==> src/rtl/dram_model_rd_pipe.sv <==
// Read-latency delay line: valid bits are reset, data bits are not.
module dram_rd_pipe #(
    parameter int unsigned DEPTH = 5,
    parameter int unsigned WIDTH = 32
) (
    input  logic             ACLK,
    input  logic             ARESETn,
    input  logic             in_valid,
    input  logic [WIDTH-1:0] in_data,
    output logic             out_valid,
    output logic [WIDTH-1:0] out_data
);

    logic [DEPTH-1:0] vld;
    logic [DEPTH:0]   vld_shift;
    logic [WIDTH-1:0] dat [DEPTH];

    // Shifted view of the valid chain with the new entry appended at bit 0.
    always_comb begin
        vld_shift = {vld, in_valid};
    end

    // Valid chain, flushed by reset so in-flight reads vanish.
    always_ff @(posedge ACLK or negedge ARESETn) begin
        if (!ARESETn) begin
            vld <= '0;
        end else begin
            vld <= vld_shift[DEPTH-1:0];
        end
    end

    // Data chain follows the valid chain without reset.
    always_ff @(posedge ACLK) begin
        dat[0] <= in_data;
        for (int i = 1; i < int'(DEPTH); i++) begin
            dat[i] <= dat[i-1];
        end
    end

    assign out_valid = vld[DEPTH-1];
    assign out_data  = dat[DEPTH-1];

endmodule

==> config.mk <==
export PLATFORM = asap7
export DESIGN_NAME = dram_rd_pipe
export DESIGN_NICKNAME = d
export VERILOG_FILES = /design/src/rtl/dram_model_rd_pipe.sv
export SDC_FILE = /design/constraint.sdc
export NUM_CORES = 1
export LEC_CHECK = 0
export BUFFER_PORTS_ARGS = -buffer_cell BUFx2_ASAP7_75t_R
export CORE_AREA = 0.8 0.8 13.5 13.7
export CORNER = WC
export DETAILED_ROUTE_END_ITERATION = 12
export DIE_AREA = 0 0 14.3 14.5
export GPL_TIMING_DRIVEN = 0
export HOLD_SLACK_MARGIN = 10.0
export SLEW_MARGIN = 15
export SYNTH_ARGS = -nofsm -noshare
export SYNTH_HDL_FRONTEND = slang
export SYNTH_SLANG_ARGS = --single-unit
==> constraint.sdc <==
# times in ps, capacitances in fF
create_clock -name ACLK -period 200 [get_ports ACLK]
set_clock_uncertainty 5 [all_clocks]
set_input_delay 50 -clock ACLK [delete_from_list [all_inputs] [get_ports ACLK]]
set_output_delay 50 -clock ACLK [all_outputs]
set_load 10 [all_outputs]
==> results_dict.tcl, run 1 <==
set metrics [dict create \
    status "complete, but fails checks" \
    violations "negative setup slack" \
    setup_viol 33 \
    tightest_slew_ps 88.86 \
    dr.pass1.iters 2 \
    clk_pin_slew_ps 24 \
    wire_per_inst_um 0.9383 \
    nMultiInputCombCells 0 \
    core-area_um2 161.0 \
    finalWorstSetupSlack_ps -130.0 \
    vdd_ir_drop_max_mv 7.119 \
    multi_input_area_um2 0 \
    layout_commonest_cell "BUFx2" \
    wl_m3_um 319 \
    clock_sinks 165 \
    dpl_cell_area_um2 71.22 \
    layout.nets 593 \
    final_cell_mix "BUFx2 (175), INVx3 (167), DFFHQNx1 (160), BUFx6f (33), BUFx10 (19)" \
    wl_um 624 \
    num-fill-cells 670 \
    post-cts-setup-buffers 0 \
    power_mw 1.631 \
    crit_path_start_kind "flop" \
    gr-total-overflow 0 \
    numCtsBuffers 17 \
    finalHoldViolCount 0 \
    cts_root_buf "BUFx4" \
    rows 47 \
    htreeDepth 4 \
    dp_hpwl_um 341.1 \
    fp.dieH_um 14.50 \
    syn_inst 363 \
    fmaxAchievable_mhz 3030 \
    cts_tree "done" \
    area_growth_pct 37.50 \
    p_leak_nw 1061 \
    grt_pass1_wl_mm 1.040 \
    final_antenna_net_count 0 \
    powerDensity_nw_per_um2 18840 \
    die_w_um 14.30 \
    start_util_pct 39.09 \
    grt_setup_unrepaired "yes" \
    diodes 0 \
    yosysWarnings 2 \
    worstSkewPairLatency_ps 122 \
    r2r_slack_ps 52 \
    dieArea_um2 207.4 \
    place_ws_ps -28.09 \
    m4_length_um 52 \
    synth_cell_types 5 \
    relSlewSlack_pct 72.23 \
    synth_seq_cells 165 \
    vias_per_cell 3.995 \
    min-delay-path-class "in -> async" \
    drt_iter0_markers 28 \
    grt_pass1_vias 2689 \
    port_buffers 67 \
    fin_crit_sh_pct 165.0 \
    critPathKind "reg -> out" \
    reg2reg_depth 1 \
    utilization_pct 53.75 \
    drt-m2-wl_um 219 \
    period_minus_slack_ps 330.0 \
    clk_path_buf_depth 2 \
    drv_cap 0 \
    yosysSeqAreaShare_pct 77.12 \
    drc 0 \
    worstPathMaxFanout 1 \
    syn-cell-area_um2 62.96 \
    worstPathArrival_ps 275 \
    r2r-end "vld[1]" \
    slew_violations 0 \
    r2r_start "vld[0]" \
    routabilityCongestion 0.5178 \
    final_area_um2 86.56 \
    drive_gt1_share_pct 70.23 \
    grt_max_degree 17 \
    worstPathRequired_ps 145 \
    grtUsageTotal_pct 4.084 \
    vias 2657 \
    design.portCount 68 \
    synth_area_per_cell_um2 0.1734 \
    crit_path_end_kind "output pin" \
]
[logic make-up after synthesis]
family | synth area share (%)
buffers and inverters | 22.81
DFF | 77.12
other | 0.06948
[how the worst max path moves through the flow]
stage,start,to,slack [ps],cells after the start
6_report,vld[4],out_valid,-130,2
5_1_grt,vld[4],out_valid,-141,2
4_1_cts,vld[4],out_valid,-133,2
3_5_place_dp,dat[0][159],out_data[31],-28,3
3_3_place_gp,dat[0][157],out_data[29],-28,3
2_1_floorplan,dat[0][128],out_data[0],9,2
[metrics by stage]
stage	std cells	TNS [ps]	hold slack (ps)
final	665	-3768	28.91
after detailed placement	528	-872.4	41.99
after global routing	665	-4217	22.25
after floorplan	367	0	16.75
after CTS	635	-3911	-25.80
after global placement	528	-872.4	41.39
[state kept, by name, summed over array words and instances (netlist names)]
name  flops
dat     160
vld       5
[cells in the mapped netlist (all sizes together)]
cell type	instances	area share [%]
BUF	32	3.7
DFFASRHQN	5	3.0
TIEHI	1	0.069
INV	165	19
DFFHQN	160	74
[timing repair]
action,4_1_cts,5_1_grt
endpoints found under the setup margin,33,33
resized for setup,99,0
pin swaps,0,0
endpoints found under the hold margin,38,15
hold buffers,107,30
[layout make-up]
type / instances / area [um^2] / share of cell area (%)
Sequential cell: 165 / 48.55 / 56.09
Timing Repair Buffer: 204 / 17.28 / 19.96
Inverter: 165 / 12.03 / 13.90
Clock buffer: 29 / 5.482 / 6.333
Tap cell: 94 / 2.741 / 3.167
Clock inverter: 3 / 0.2624 / 0.3032
Tie cell: 5 / 0.2187 / 0.2527
[power breakdown]
| part | internal, mW | switching, mW | total [mW] |
|---|---|---|---|
| clock network | 0.444 | 0.264 | 0.709 |
| logic | 0.0648 | 0.0575 | 0.123 |
| registers | 0.771 | 0.0280 | 0.800 |
[critical path: stages, from the launching register on]
cell and delay [ps]:
DFFASRHQNx1 100, INVx3 17, BUFx6f 34
[routing by layer]
metal  track usage, %  share of wire (%)  vias to the layer above
M5              2.357                5.3                        0
M7                  0                  0                        -
M4              3.068                8.3                       55
M3              8.121                 51                      103
M6                  0                  0                        0
M2              6.681                 35                     1212
M1                  -                  -                     1287
(Power assumes the default switching activity.)
==> run 2: changes to the inputs <==
- CORE_AREA: 0.8 0.8 13.5 13.7 -> 1 1 13.7 13.9
- DIE_AREA: 0 0 14.3 14.5 -> 0 0 14.7 14.9
- REMOVE_ABC_BUFFERS: default -> 1
- SKIP_LAST_GASP: default -> 1
==> run 2 against run 1 <==
Net effect:
- critical path depth did not move
- the run still ends with negative setup slack unresolved
- utilization grew 0.79 points
- combinational power barely moved
- sequential share of layout area fell by 0.58 points
- non-clock buffer count stayed put
- die area is 5.6% higher
- clock power is 13% higher
- power up 5.7%
- worst hold slack got worse by 1.9 ps
==> results_dict.tcl, run 2 (synthesis gave the netlist of run 1 again) <==
set metrics [dict create \
    layout.nets 593 \
    fin_crit_sh_pct 164.2 \
    num-fill-cells 704 \
    reg_top3 "dat (160), vld (5)" \
    tightest_slew_ps 90.56 \
    period_minus_slack_ps 328.4 \
    routabilityCongestion 0.5383 \
    fp.dieH_um 14.90 \
    diodes 0 \
    design.portCount 68 \
    fmaxAchievable_mhz 3045 \
    area_growth_pct 38.93 \
    wire_per_inst_um 0.9880 \
    dieArea_um2 219.0 \
    port_buffers 67 \
    min-delay-path-class "in -> async" \
    finalWorstSetupSlack_ps -128.4 \
    htreeDepth 4 \
    rows 47 \
    final-seq-area_um2 48.55 \
    final_cell_mix "BUFx2 (171), INVx3 (168), DFFHQNx1 (160), BUFx6f (33), BUFx10 (17)" \
    utilization_pct 54.55 \
    worstSkewPairLatency_ps 123 \
    drive_gt1_share_pct 70.23 \
    core-area_um2 160.4 \
    crit_path_end_kind "output pin" \
    worstPathMaxFanout 1 \
    setup_viol 33 \
    grtUsageTotal_pct 4.034 \
    place_ws_ps -18.05 \
    dp_hpwl_um 372.4 \
    p_leak_nw 1084 \
    clk_pin_slew_ps 23 \
    slowest_stage "DFFASRHQNx1" \
    layout_commonest_cell "BUFx2" \
    critPathKind "reg -> out" \
    critPathMaxStageDelay_ps 99 \
    worstPathArrival_ps 273 \
    numCtsBuffers 17 \
    wl_um 657 \
    clock_sinks 165 \
    critPathBufInv 2 \
    power_mw 1.725 \
    grt_max_degree 17 \
    start_util_pct 39.26 \
    crit_path_start_kind "flop" \
    finalHoldViolCount 0 \
    grt_pass1_vias 2657 \
    worstPathRequired_ps 145 \
    clk_path_buf_depth 2 \
    cts_tree "done" \
    die_w_um 14.70 \
    drt_iter0_markers 58 \
    violations "negative setup slack" \
    top_register "dat" \
    gr-total-overflow 0 \
    multi_input_area_um2 0 \
    vias_per_cell 4.023 \
    dr.pass1.iters 2 \
    largest_reg_flops 160 \
    drc 0 \
    cts_root_buf "BUFx4" \
    path_cells "INVx3, BUFx6f" \
    vdd_ir_drop_max_mv 6.104 \
    drv_cap 0 \
    grt_setup_unrepaired "yes" \
    post-cts-setup-buffers 0 \
    relSlewSlack_pct 71.70 \
    powerDensity_nw_per_um2 19720 \
    nMultiInputCombCells 0 \
    crit_family "flip-flops" \
    vias 2675 \
    slew_violations 0 \
    final_antenna_net_count 0 \
    status "complete, but fails checks" \
    grt_pass1_wl_mm 1.060 \
]
-- run 2: cell type report --
cell class / count / share of cell area [%]
Clock buffer: 24 / 6.718
Sequential cell: 165 / 55.51
Timing Repair Buffer: 204 / 19.75
Inverter: 165 / 13.75
Tie cell: 5 / 0.2500
Clock inverter: 8 / 0.8835
Tap cell: 94 / 3.134
-- run 2: power breakdown --
part / leakage, nW / switching [mW] / internal [mW]
Clock: 138 / 0.289 / 0.513
Sequential: 516 / 0.0282 / 0.771
Combinational: 430 / 0.0578 / 0.0648
Total: 1080 / 0.375 / 1.35
-- run 2: routing by layer --
layer	vias up	global-route usage [%]	wire, um
M1	1287	-	-
M2	1230	5.905	198
M3	102	8.330	349
M4	56	2.848	56
M5	0	2.809	53
M6	0	0	0
M7	-	0	0
-- run 2: worst paths after layout --
check / from / end / slack [ps] / depth (start not counted)
min: ARESETn / vld[1] / 27 / 6
max in group asynchronous: ARESETn / vld[0] / 133 / 6
max: vld[4] / out_valid / -128 / 2
min reg2reg: dat[0][67] / dat[0][99] / 56 / 1
min in group ACLK: in_data[13] / dat[0][13] / 28 / 5
max reg2reg: vld[3] / vld[4] / 44 / 1
-- run 2: tightest hold or removal path, delay by kind of cell --
family | cells | cell delay, ps
buffers and inverters | 6 | 144
-- run 2: timing repair --
item                                    4_1_cts  5_1_grt
endpoints found under the setup margin       33       33
cloned                                        0        0
endpoints found under the hold margin        38       15
gates resized for setup                      99        0
hold buffers                                107       30
-- run 2: stage by stage --
stage | setup TNS [ps] | instance area, um^2 | std cells | hold WS (ps)
final | -3849 | 87.47 | 665 | 27.06
after CTS | -3991 | 85.28 | 635 | -28.21
after floorplan | 0 | 60.80 | 335 | 16.75
after detailed placement | -206.3 | 68.42 | 496 | 41.98
after global placement | -193.8 | 68.42 | 496 | 41.45
after global routing | -4300 | 87.47 | 665 | 19.16
==> run 3: changes to the inputs <==
- ABC_AREA: default -> 1
- CORE_AREA: 1 1 13.7 13.9 -> 1.2 1.2 19.1 10.4
- DIE_AREA: 0 0 14.7 14.9 -> 0 0 20.3 11.6
==> run 3 against run 2 <==
Net effect:
- the flow still finishes with violations (negative setup slack)
- worst hold slack better by 0.081 ps
- clock power is 13% lower
- sequential share of layout area up 0.27 points
- fmax is 1.4% lower
- largest cell class unchanged
- highest routed layer unchanged
==> results_dict.tcl, run 3 (synthesis gave the netlist of run 1 again) <==
set metrics [dict create \
    status "complete, but fails checks" \
    violations "negative setup slack" \
    routabilityCongestion 0.4972 \
    top_register "dat" \
    port_buffers 67 \
    powerDensity_nw_per_um2 18580 \
    drt-m2-wl_um 203 \
    drc 0 \
    crit_path_end_kind "output pin" \
    place_ws_ps -20.54 \
    worstSkewPairLatency_ps 122 \
    rows 33 \
    layout_commonest_cell "BUFx2" \
    final_antenna_net_count 0 \
    relSlewSlack_pct 73.58 \
    wire_per_inst_um 0.9529 \
    drive_gt1_share_pct 70.23 \
    finalHoldViolCount 0 \
    dr.pass1.iters 3 \
    wl_um 607 \
    final_area_um2 87.04 \
    cts_root_buf "BUFx4" \
    final_cell_mix "BUFx2 (172), INVx3 (165), DFFHQNx1 (160), BUFx6f (33), BUFx10 (16)" \
    p_leak_nw 1057 \
    critPathKind "reg -> out" \
    area_growth_pct 38.26 \
    core-area_um2 158.8 \
    largest_reg_flops 160 \
    multi_input_area_um2 0 \
    dp_hpwl_um 341.9 \
    numCtsBuffers 17 \
    die_w_um 20.30 \
    finalWorstSetupSlack_ps -133.1 \
    worstPathArrival_ps 278 \
    design.portCount 68 \
    fp.dieH_um 11.60 \
    diodes 0 \
    dieArea_um2 235.5 \
    nMultiInputCombCells 0 \
    grt_max_degree 18 \
    crit_path_start_kind "flop" \
    wl_m3_um 313 \
    vias 2700 \
    min-delay-path-class "in -> async" \
    vdd_ir_drop_max_mv 5.711 \
    grt_setup_unrepaired "yes" \
    start_util_pct 39.65 \
    m4_length_um 43 \
    fin_crit_sh_pct 166.6 \
    clock_sinks 165 \
    tightest_slew_ps 84.53 \
    utilization_pct 54.82 \
    cts_tree "done" \
    htreeDepth 4 \
    clk_pin_slew_ps 27 \
    worstPathRequired_ps 145 \
    clk_path_buf_depth 2 \
    grt_pass1_wl_mm 1.050 \
    slew_violations 0 \
    worstPathMaxFanout 1 \
    gr-total-overflow 0 \
    grt_pass1_vias 2720 \
    drt_iter0_markers 49 \
    layout.nets 593 \
    period_minus_slack_ps 333.1 \
    hold-worst-slack_ps 27.14 \
    num-fill-cells 694 \
    fmaxAchievable_mhz 3002 \
    reg_top3 "dat (160), vld (5)" \
    grtUsageTotal_pct 3.542 \
    setup_viol 33 \
    dpl_cell_area_um2 67.61 \
    drv_cap 0 \
    vias_per_cell 4.239 \
]
run 3: what timing repair did:
item,CTS,global route
setup endpoints to repair,33,33
setup buffers,0,0
hold buffers,101,36
hold endpoints to repair,38,18
gates resized for setup,99,0
run 3: layer usage:
| layer | track usage, % | part of all wire [%] |
|---|---|---|
| M6 | 0 | 0 |
| M5 | 2.099 | 7.6 |
| M2 | 5.406 | 33 |
| M4 | 2.371 | 7.1 |
| M3 | 7.561 | 52 |
| M7 | 0 | 0 |
run 3: layout make-up:
| type | instances | area (um^2) | share of cell area [%] |
|---|---|---|---|
| Inverter | 165 | 12.03 | 13.82 |
| Sequential cell | 165 | 48.55 | 55.78 |
| Clock inverter | 12 | 2.989 | 3.434 |
| Tie cell | 5 | 0.2187 | 0.2513 |
| Clock buffer | 20 | 4.053 | 4.657 |
| Timing Repair Buffer | 204 | 17.28 | 19.85 |
| Tap cell | 66 | 1.925 | 2.211 |
run 3: critical path: stages, from the launching register on:
cell         delay, ps
DFFASRHQNx1        103
INVx3               17
BUFx6f              35
run 3: power breakdown:
group | switching [mW] | internal (mW) | leakage [nW]
clock | 0.324 | 0.372 | 111
sequential | 0.0279 | 0.770 | 516
combinational | 0.0567 | 0.0648 | 430
total | 0.409 | 1.21 | 1060
run 3: path summary, 6_finish.rpt:
path | startpoint | to | slack [ps] | cells past startpoint
hold reg to reg | dat[0][69] | dat[0][101] | 55 | 1
setup reg to reg | vld[1] | vld[2] | 46 | 1
hold / removal | ARESETn | vld[4] | 27 | 6
setup / recovery | vld[4] | out_valid | -133 | 2
max in group asynchronous | ARESETn | vld[2] | 130 | 6
min in group ACLK | in_valid | vld[0] | 28 | 5
run 3: through the flow:
stage | setup TNS [ps] | power [mW] | std cells
after floorplan | 0 | 0.8730 | 335
after global placement | -188.1 | 0.8929 | 468
after detailed placement | -201.9 | 0.8942 | 468
after CTS | -3908 | 1.626 | 601
after global routing | -4153 | 1.667 | 637
final | -3771 | 1.617 | 637
